[src/rtl/pending_arbiter_rr.sv]
// pending_arbiter_rr
// N-channel arbiter that accumulates single-cycle request pulses as per-channel
// pending credits and services one credit per enabled cycle with a registered
// one-hot grant. Ordering is fixed priority (bit 0 highest) or round-robin
// starting after the last granted channel.
//
// Optional feature macro: ARB_OVF_EN
//   defined   -> ports ovf / ovf_clr exist; ovf is a sticky flag set whenever a
//                request is dropped because its channel counter is saturated.
//   undefined -> no ovf / ovf_clr ports; dropped requests are discarded silently.
//
// Handshake: there is no back-pressure. A high req bit in a cycle is one credit
// offered and always accepted (unless the counter is saturated). grant is valid
// for exactly the cycle it is high, and grant_vld mirrors |grant.
module pending_arbiter_rr #(
  parameter int N     = 4,
  parameter int CNT_W = 4
) (
  input  logic         clk,
  input  logic         rstn,
  input  logic [N-1:0] req,
  input  logic         enable,
  input  logic         mode,
`ifdef ARB_OVF_EN
  input  logic         ovf_clr,
  output logic         ovf,
`endif
  output logic [N-1:0] grant,
  output logic         grant_vld,
  output logic         pend_any
);

  localparam int PTR_W = (N > 1) ? $clog2(N) : 1;
  localparam logic [CNT_W-1:0] CNT_MAX = '1;

  logic [CNT_W-1:0] cnt_q [N];
  logic [CNT_W-1:0] cnt_d [N];
  logic [PTR_W-1:0] ptr_q, ptr_d;
  logic [N-1:0]     grant_q, grant_d;
  logic             grant_vld_q, grant_vld_d;
  logic             pend_any_q, pend_any_d;

  logic [N-1:0]     elig;
  logic             win_vld;
  logic [PTR_W-1:0] win_idx;

  // Channel index k steps after base, wrapping modulo N.
  function automatic logic [PTR_W-1:0] rr_idx(input logic [PTR_W-1:0] base, input int k);
    int j;
    j = int'(base) + k;
    if (j >= N) j = j - N;
    return PTR_W'(j);
  endfunction

  // A channel competes if it holds credit or is requesting this cycle.
  always_comb begin
    for (int i = 0; i < N; i++) begin
      elig[i] = (cnt_q[i] != '0) | req[i];
    end
  end

  // Winner pick: loops run from lowest to highest priority so the last hit wins.
  always_comb begin
    win_vld = 1'b0;
    win_idx = '0;
    if (enable) begin
      if (!mode) begin
        for (int i = N - 1; i >= 0; i--) begin
          if (elig[i]) begin
            win_vld = 1'b1;
            win_idx = PTR_W'(i);
          end
        end
      end else begin
        // k = 1 (channel right after the pointer) is highest priority,
        // k = N (the pointer itself) lowest.
        for (int k = N; k >= 1; k--) begin
          if (elig[rr_idx(ptr_q, k)]) begin
            win_vld = 1'b1;
            win_idx = rr_idx(ptr_q, k);
          end
        end
      end
    end
  end

  // Credit bookkeeping: winner spends one credit, others saturate on add.
  always_comb begin
    for (int i = 0; i < N; i++) begin
      if (win_vld && (win_idx == PTR_W'(i))) begin
        // Modular arithmetic keeps a saturated winner with req at max (net 0).
        cnt_d[i] = cnt_q[i] + CNT_W'(req[i]) - CNT_W'(1);
      end else if (req[i] && (cnt_q[i] != CNT_MAX)) begin
        cnt_d[i] = cnt_q[i] + CNT_W'(1);
      end else begin
        cnt_d[i] = cnt_q[i];
      end
    end
  end

  // Next-state for grant, pointer and pending summary.
  always_comb begin
    grant_d     = '0;
    grant_vld_d = win_vld;
    ptr_d       = ptr_q;
    pend_any_d  = 1'b0;
    if (win_vld) begin
      grant_d[win_idx] = 1'b1;
      ptr_d            = win_idx;
    end
    for (int i = 0; i < N; i++) begin
      pend_any_d = pend_any_d | (cnt_d[i] != '0);
    end
  end

  // Arbiter state registers.
  always_ff @(posedge clk or negedge rstn) begin
    if (!rstn) begin
      for (int i = 0; i < N; i++) begin
        cnt_q[i] <= '0;
      end
      ptr_q       <= PTR_W'(N - 1);
      grant_q     <= '0;
      grant_vld_q <= 1'b0;
      pend_any_q  <= 1'b0;
    end else begin
      for (int i = 0; i < N; i++) begin
        cnt_q[i] <= cnt_d[i];
      end
      ptr_q       <= ptr_d;
      grant_q     <= grant_d;
      grant_vld_q <= grant_vld_d;
      pend_any_q  <= pend_any_d;
    end
  end

  assign grant     = grant_q;
  assign grant_vld = grant_vld_q;
  assign pend_any  = pend_any_q;

`ifdef ARB_OVF_EN
  logic drop;
  logic ovf_q, ovf_d;

  // A request is dropped when its non-winning channel is already at max.
  always_comb begin
    drop = 1'b0;
    for (int i = 0; i < N; i++) begin
      if (req[i] && (cnt_q[i] == CNT_MAX) && !(win_vld && (win_idx == PTR_W'(i)))) begin
        drop = 1'b1;
      end
    end
    // Set has priority over clear.
    ovf_d = drop | (ovf_q & ~ovf_clr);
  end

  // Sticky overflow flag.
  always_ff @(posedge clk or negedge rstn) begin
    if (!rstn) begin
      ovf_q <= 1'b0;
    end else begin
      ovf_q <= ovf_d;
    end
  end

  assign ovf = ovf_q;
`endif

endmodule

[config.mk]
export PLATFORM = asap7
export DESIGN_NAME = pending_arbiter_rr
export DESIGN_NICKNAME = d
export VERILOG_FILES = /design/src/rtl/pending_arbiter_rr.sv
export SDC_FILE = /design/constraint.sdc
export NUM_CORES = 1
export LEC_CHECK = 0
export BUFFER_PORTS_ARGS = -buffer_cell BUFx2_ASAP7_75t_R
export CAP_MARGIN = 20
export CORE_MARGIN = 1.5
export CORE_UTILIZATION = 50
export CORNER = WC
export CTS_BUF_LIST = BUFx8_ASAP7_75t_R
export CTS_CLUSTER_SIZE = 20
export DETAILED_ROUTE_END_ITERATION = 7
export PLACE_DENSITY = 0.7
export SKIP_CTS_REPAIR_TIMING = 1
export SLEW_MARGIN = 20
export SYNTH_ARGS = -nofsm -noshare
export SYNTH_HDL_FRONTEND = slang
export SYNTH_SLANG_ARGS = --single-unit
[constraint.sdc]
# times in ps, capacitances in fF
create_clock -name clk -period 716 [get_ports clk]
set_clock_uncertainty 5 [all_clocks]
set_input_delay 71.6 -clock clk [delete_from_list [all_inputs] [get_ports clk]]
set_output_delay 71.6 -clock clk [all_outputs]
set_load 0.5 [all_outputs]
==> flow_summary.yaml, run 1 <==
outcome:
  status: "finished, final reports clean"
yosys:
  synth_area_um2: 31.8
  netlist_instances: 255
  async_flop_share_pct: 100
  synth.area.top_cells: "DFFASRHQNx1 (29%), OR4x1 (5.1%), INVx1 (4.5%), AND3x1 (4.4%), BUFx2 (4.4%)"
  synth.top_cells.by_count: "INVx1 (33), DFFASRHQNx1 (24), BUFx2 (19)"
  synth_most_common_cell: "INVx1"
  seq_area_frac_synth_pct: 28.6
  synth_top_cell_area_share_pct: 28.6
  synth_largest_area_cell: "DFFASRHQNx1"
  synth_cell_types: 37
  ys_ff_latch: 24
  ys.warnings.count: 1
  synthFlopType: "DFFASRHQNx1"
  synth.avg_cell_area_um2: 0.125
worst_setup_path:
  crit_path_max_incr_delay_ps: 104
  setup.worst_path.end_class: "flop"
  required_ps: 769
  cp_slowest_cell: "DFFASRHQNx1"
  cp.arrival_ps: 756
  cp_max_fo: 4
  critPathKind: "flop to flop"
  worstSetupStartpointType: "flop"
  cp_cell_sequence: "INVx4 -> OR5x1 -> OA211x2 -> OR5x1 -> BUFx3 -> AO31x2 -> OA211x2 -> OR4x1 -> OR5x1 -> OR5x1"
  cpMostUsedCell: "OR5x1"
  r2r_cells: 10
floorplan:
  die_y_um: 11.0
  core_um2: 62.2
  initial_core_util_pct: 51.2
  rows: 29
  io_pins: 14
  die_x_um: 11.0
  die_area_um2: 120
final_layout:
  antenna_cells: 0
  final_area_um2: 37.0
  fin_util_pct: 59.5
  fin_nets: 318
  finalNonFillerCells: 367
  syn_to_final_growth_pct: 16.2
  post_route_cells_drive_above_1_share_pct: 31.1
drt:
  vias_per_cell: 7.14
  drc: 0
  drt_wl_total_um: 635
  ant_nets: 0
  wl_per_cell_um: 1.73
  wl_m4_um: 72
  vias: 2621
  drt_iter0_drc: 59
  wl_m3_um: 310
  wl_m2_um: 237
  drtPass1Iterations: 4
clock_tree:
  cts_tree: "done"
  cts_buffers: 3
  cts.clk_slew.worst_paths_ps: 27
  clock_path_buffers: 2
  cts_max_level: 1
  insertion_delay_ps: 66
  clock_sinks: 24
  cts_root_buf: "BUFx8"
global_routing:
  grt_first_pass_wirelength_mm: 1.05
  first_global_vias: 2237
  grt-ovfl-total: 0
  grt_max_degree: 25
  grt.total_usage_pct: 6.50
pwr:
  power_leakage_nw: 373
  power_frac_seq_pct: 29.8
  p_sw_mw: 0.0533
  ir_drop_mv: 1.22
  combPwrFrac_pct: 53.3
  power_density_nw_per_um2: 3550
  power.share.clock_pct: 17.0
  p_sw_share_pct: 40.6
  internal-power_mw: 0.0777
sta:
  max_freq_ghz: 1.42
  maxSlewViolCount: 0
  slew-limit-headroom_pct: 47.6
  rsz0062_at_grt: "false"
  setup_viol: 0
  final_hold_viol_count: 0
  final.period_utilization_pct: 98.1
  finalCriticalPeriod_ps: 703
  worst_pin_slew_ps: 168
run:
  cap_violations: 0
worst_hold_path:
  hp-class: "input port to asynchronous set/reset pin"
place:
  place_inst: 360
  hpwl_um: 493
  portBuffers: 13
  gp_congestion: 0.600
  placed_area_um2: 36.0
## logic make-up (layout without fill, tap and decap cells)
logic type                count (synthesis)  after routing  share of synthesized area [%]
DFF                                      24             24                           28.6
AOI/OAI and AO/OA                        69             69                           28.5
xor gates and xnor gates                  1              1                          0.504
other                                     1             24                          0.137
buffers and inverters                    60             91                           11.4
and+or+nand+nor                         100            100                           30.9
## power groups by stage
stage / Clock, mW / Combinational [mW] / Sequential (mW)
final: 0.0223 / 0.0700 / 0.0391
after global routing: 0.0236 / 0.0736 / 0.0396
after CTS: 0.0226 / 0.0682 / 0.0391
after detailed placement: 0 / 0.0681 / 0.0398
after global placement: 0 / 0.0679 / 0.0396
after floorplan: 0 / 0.0585 / 0.0393
## critical path, delay by kind of cell, from the launching register on
family                 cells  cell delay (ps)
buffers and inverters      2               60
DFF                        1              104
AOI/OAI and AO/OA          3              148
and+or+nand+nor            5              377
## cells in the final DEF (no fill, tap or decap), drive strengths merged
| master | instances |
|---|---|
| AND2 | 6 |
| AND3 | 16 |
| AND4 | 9 |
| AND5 | 4 |
| AO21 | 13 |
| AO211 | 4 |
| AO221 | 3 |
| AO31 | 3 |
| AO32 | 5 |
| AOI21 | 7 |
| AOI211 | 4 |
| AOI22 | 1 |
| AOI221 | 1 |
| BUF | 54 |
| DFFASRHQN | 24 |
| INV | 37 |
| NAND2 | 10 |
| NAND3 | 2 |
| NOR2 | 9 |
| NOR3 | 3 |
| OA21 | 9 |
| OA211 | 7 |
| OA22 | 1 |
| OA221 | 1 |
| OA33 | 2 |
| OAI21 | 6 |
| OAI22 | 2 |
| OR2 | 3 |
| OR3 | 14 |
| OR4 | 16 |
| OR5 | 8 |
| TIEHI | 24 |
| XNOR2 | 1 |
## state kept, by name, indices dropped and copies added, names as in the netlist
| signal | flops |
|---|---|
| cnt_q | 16 |
| grant | 4 |
| ptr_q | 2 |
| grant_vld | 1 |
| pend_any | 1 |
## cell type report
type / count / area (um2)
fill: 347 / 25.2
clock inverter: 1 / 0.0729
multi-input combinational: 170 / 19.0
tie: 24 / 1.05
tap: 58 / 1.69
clock buffer: 3 / 0.525
inverter: 36 / 1.66
timing repair buffer: 51 / 3.83
sequential: 24 / 9.10
## stage by stage
stage	hold WS (ps)	setup slack, ps	power, mW	setup TNS [ps]
detailed placement	107	7.35	0.108	0
floorplan	23.8	-15.2	0.0978	-15.2
global route	32.1	0.104	0.137	0
global placement	106	10.5	0.108	0
finish	27.9	13.3	0.131	0
CTS	31.0	3.67	0.130	0
## worst paths after layout
check / slack [ps] / to / start
min: 28 / grant[1] / rstn
max: 13 / pend_any / cnt_q[8]
min in group clk: 52 / ptr_q[0] / enable
min reg2reg: 119 / cnt_q[3] / cnt_q[3]
max reg2reg: 13 / pend_any / cnt_q[8]
max in group asynchronous: 599 / ptr_q[0] / rstn
## metal layers
metal / track usage [%] / vias up / part of all wire (%)
M7: 0 / - / 0
M6: 0 / 0 / 0
M5: 1.70 / 0 / 2.4
M4: 1.51 / 12 / 11
M3: 12.5 / 174 / 49
M2: 15.8 / 1410 / 37
M1: - / 1025 / -
Note: power is estimated with default switching activity, not from simulation.
==> run 2: changes to the inputs <==
Settings changed: BUFFER_PORTS_ARGS -buffer_cell BUFx2_ASAP7_75t_R to unset, DONT_BUFFER_PORTS set to 1, PLACE_DENSITY 0.7 to 0.68.
==> flow_summary.yaml, run 2 (synthesized netlist as in run 1, its figures left out) <==
outcome:
  status: "finished, final reports clean"
drt:
  vias_per_cell: 7.33
  wl_m2_um: 247
  drtPass1Iterations: 4
  ant_nets: 0
  wl_m3_um: 330
  wl_m4_um: 61
  wl_per_cell_um: 1.85
  vias: 2588
  top_layer: "M5"
  drc: 0
  drt_wl_total_um: 654
  drt_iter0_drc: 71
global_routing:
  grt-ovfl-total: 0
  grt_first_pass_wirelength_mm: 1.08
  grt_max_degree: 25
  first_global_vias: 2292
  grt.total_usage_pct: 6.59
final_layout:
  layout_commonest_cell: "BUFx2"
  post_route_cells_drive_above_1_share_pct: 27.8
  largest-register: "cnt_q"
  syn_to_final_growth_pct: 13.3
  final_area_um2: 36.1
  largest_register_ff_count: 16
  mostFrequentLayoutCells: "BUFx2 (33), INVx1 (32), DFFASRHQNx1 (24), TIEHIx1 (24)"
  fillers: 345
  finalNonFillerCells: 353
  fin_nets: 304
  antenna_cells: 0
worst_setup_path:
  r2r_cells: 11
  setup.worst_path.end_class: "flop"
  required_ps: 769
  crit_cells: 11
  cp.arrival_ps: 749
  reg2reg_slack_ps: 20
  cp_slowest_cell: "DFFASRHQNx1"
  critical_path_buf_inv_count: 3
  cp_cell_sequence: "BUFx3 -> AND5x1 -> BUFx2 -> AND4x1 -> OR3x1 -> AO211x2 -> INVx1 -> OR3x1 -> OA211x2 -> OR4x1 -> OR5x1"
  crit_path_max_incr_delay_ps: 104
  cp_max_fo: 8
  worstSetupStartpointType: "flop"
  cp_top_family: "simple AND/OR/NAND/NOR gates"
  critPathKind: "flop to flop"
  cpMostUsedCell: "OR3x1"
worst_hold_path:
  hp-class: "input port to flop"
  hold_path_depth: 1
pwr:
  power_frac_seq_pct: 29.5
  finalPower_mw: 0.133
  p_sw_mw: 0.0520
  power_leakage_nw: 358
  power_density_nw_per_um2: 3680
  combPwrFrac_pct: 51.7
  p_sw_share_pct: 39.2
  power.share.clock_pct: 18.8
  ir_drop_mv: 0.866
  internal-power_mw: 0.0802
place:
  hpwl_um: 494
  place_ws_ps: 9.22
  placed_area_um2: 35.1
  place_inst: 346
  gp_congestion: 0.558
  portBuffers: 0
clock_tree:
  cts.clk_slew.worst_paths_ps: 26
  cts_max_level: 1
  clock_path_buffers: 2
  insertion_delay_ps: 66
  cts_tree: "done"
  cts_buffers: 3
  clock_sinks: 24
  cts_root_buf: "BUFx8"
sta:
  fin_ws_ps: 20.0
  finalSetupTns_ps: 0
  maxSlewViolCount: 0
  setup_viol: 0
  finalCriticalPeriod_ps: 696
  final.period_utilization_pct: 97.2
  rsz0062_at_grt: "false"
  final_hold_viol_count: 0
  worst_pin_slew_ps: 171
  max_freq_ghz: 1.44
  slew-limit-headroom_pct: 46.6
floorplan:
  die_y_um: 11.0
  die_x_um: 11.0
  rows: 29
  die_area_um2: 120
  initial_core_util_pct: 51.2
  io_pins: 14
  core_um2: 62.2
run:
  cap_violations: 0
-- run 2: stage by stage --
step                      hold slack, ps  utilization [%]
final                               14.6             58.0
after global routing                11.6             58.0
after CTS                          -44.0             57.6
after detailed placement            30.2             56.5
after global placement              29.3             56.5
after floorplan                     23.8                -
-- run 2: per-layer routing --
layer	track usage, %	vias to the layer above
M4	1.35	13
M6	0	0
M7	0	-
M2	15.1	1413
M1	-	997
M5	1.80	0
M3	13.6	165
-- run 2: path summary, 6_finish.rpt --
path / start / to
min in group asynchronous: rstn / cnt_q[14]
hold / removal: enable / ptr_q[0]
setup reg to reg: cnt_q[8] / pend_any
hold reg to reg: ptr_q[0] / ptr_q[0]
max in group asynchronous: rstn / ptr_q[0]
setup / recovery: cnt_q[8] / pend_any
-- run 2: cell type report --
| type | count | area (um2) | area share (%) |
|---|---|---|---|
| Sequential cell | 24 | 9.10 | 25.2 |
| Clock buffer | 4 | 0.700 | 1.94 |
| Timing Repair Buffer | 37 | 2.81 | 7.80 |
| Tie cell | 24 | 1.05 | 2.91 |
| Tap cell | 58 | 1.69 | 4.69 |
| Multi-Input combinational cell | 170 | 19.0 | 52.8 |
| Inverter | 36 | 1.66 | 4.61 |
-- run 2: power by group through the flow --
stage | clock (mW) | combinational, mW | sequential (mW)
finish | 0.0249 | 0.0685 | 0.0392
global route | 0.0261 | 0.0719 | 0.0395
CTS | 0.0251 | 0.0671 | 0.0391
detailed placement | 0 | 0.0668 | 0.0397
global placement | 0 | 0.0667 | 0.0397
floorplan | 0 | 0.0585 | 0.0393
==> run 3: changes to the inputs <==
Settings changed: CAP_MARGIN 20 to 40, REMOVE_ABC_BUFFERS set to 1.
==> flow_summary.yaml, run 3 (synthesized netlist as in run 1, its figures left out) <==
final_layout:
  mostFrequentLayoutCells: "INVx1 (33), BUFx2 (30), DFFASRHQNx1 (24), TIEHIx1 (24)"
  layout_commonest_cell: "INVx1"
  post_route_cells_drive_above_1_share_pct: 26.7
  syn_to_final_growth_pct: 12.7
  antenna_cells: 0
  fin_nets: 301
  fin_util_pct: 57.7
  largest_register_ff_count: 16
  largest-register: "cnt_q"
drt:
  drc: 0
  ant_nets: 0
  drtPass1Iterations: 2
  drt_wl_total_um: 653
  drt_iter0_drc: 56
  vias_per_cell: 7.37
  wl_per_cell_um: 1.87
  vias: 2579
pwr:
  power_leakage_nw: 358
  finalPower_mw: 0.131
  power_density_nw_per_um2: 3650
  ir_drop_mv: 0.992
place:
  portBuffers: 0
  hpwl_um: 508
  gp_congestion: 0.568
  place_ws_ps: 10.4
sta:
  worst_hold_slack_ps: 11.7
  max_freq_ghz: 1.43
  rsz0062_at_grt: "false"
  maxSlewViolCount: 0
  final.period_utilization_pct: 97.4
  fin_ws_ps: 19.0
  finalSetupTns_ps: 0
  setup_viol: 0
  final_hold_viol_count: 0
  worst_pin_slew_ps: 167
  finalCriticalPeriod_ps: 697
  slew-limit-headroom_pct: 47.7
global_routing:
  grt_first_pass_wirelength_mm: 1.04
  first_global_vias: 2203
  grt_max_degree: 25
  grt-ovfl-total: 0
  grt.total_usage_pct: 6.39
worst_hold_path:
  hold_path_depth: 1
  hp-class: "input port to flop"
run:
  cap_violations: 0
clock_tree:
  insertion_delay_ps: 66
  cts.clk_slew.worst_paths_ps: 28
  cts_buffers: 3
  cts_max_level: 1
  clock_path_buffers: 2
  clock_sinks: 24
  cts_root_buf: "BUFx8"
  cts_tree: "done"
floorplan:
  rows: 29
  initial_core_util_pct: 51.2
  die_y_um: 11.0
  io_pins: 14
  core_um2: 62.2
  die_area_um2: 120
  die_x_um: 11.0
worst_setup_path:
  cp_cell_sequence: "NAND2x1 -> OR4x1 -> AO221x1 -> NOR3x1 -> AO211x2 -> INVx1 -> OR3x1 -> OA211x2 -> OR4x1 -> OR5x1"
  worstSetupStartpointType: "flop"
  critPathKind: "flop to flop"
  cp.arrival_ps: 751
  required_ps: 770
  cp_max_fo: 8
  cpMostUsedCell: "OR4x1"
  cp_slowest_cell: "DFFASRHQNx1"
  crit_path_max_incr_delay_ps: 118
  setup.worst_path.end_class: "flop"
  r2r_cells: 10
outcome:
  status: "finished, final reports clean"
run 3: final cells by class:
class,instances,area [um2]
Tie cell,24,1.05
Fill cell,353,26.3
Inverter,36,1.63
Clock buffer,4,0.700
Tap cell,58,1.69
Timing Repair Buffer,34,2.65
Multi-Input combinational cell,170,19.0
Sequential cell,24,9.10
run 3: report_power, final:
part / internal [mW] / leakage, nW / switching [mW]
logic: 0.0290 / 282 / 0.0372
registers: 0.0353 / 63.0 / 0.00450
clock network: 0.0148 / 13.2 / 0.00974
total: 0.0792 / 358 / 0.0514
run 3: routing by layer:
metal / wire length [um] / part of all wire (%) / vias to the layer above / GRT usage (%)
M1: - / - / 991 / -
M7: 0 / 0 / - / 0
M4: 55 / 8.4 / 11 / 1.18
M6: 0 / 0 / 0 / 0
M3: 327 / 50 / 162 / 13.2
M5: 18 / 2.8 / 0 / 1.73
M2: 252 / 39 / 1415 / 14.7
run 3: final timing paths:
path	from	end	slack, ps
max in group asynchronous	rstn	ptr_q[1]	600
worst min register to register	cnt_q[3]	cnt_q[3]	117
worst max-delay path	cnt_q[13]	pend_any	19
worst min-delay path	enable	ptr_q[0]	12
min in group asynchronous	rstn	cnt_q[10]	28
worst max register to register	cnt_q[13]	pend_any	19
run 3: worst max-delay path: cells and delay by family (launching register included):
family / cells / cell delay (ps)
AO/OA/AOI/OAI: 3 / 192
buffers and inverters: 1 / 33
flip-flops: 1 / 118
AND/OR/NAND/NOR: 6 / 337
run 3: stage by stage:
step                area, um2  std cells
CTS                      35.6        347
detailed placement       34.9        343
global placement         34.9        343
floorplan                30.8        254
finish                   35.9        350
global route             35.9        350
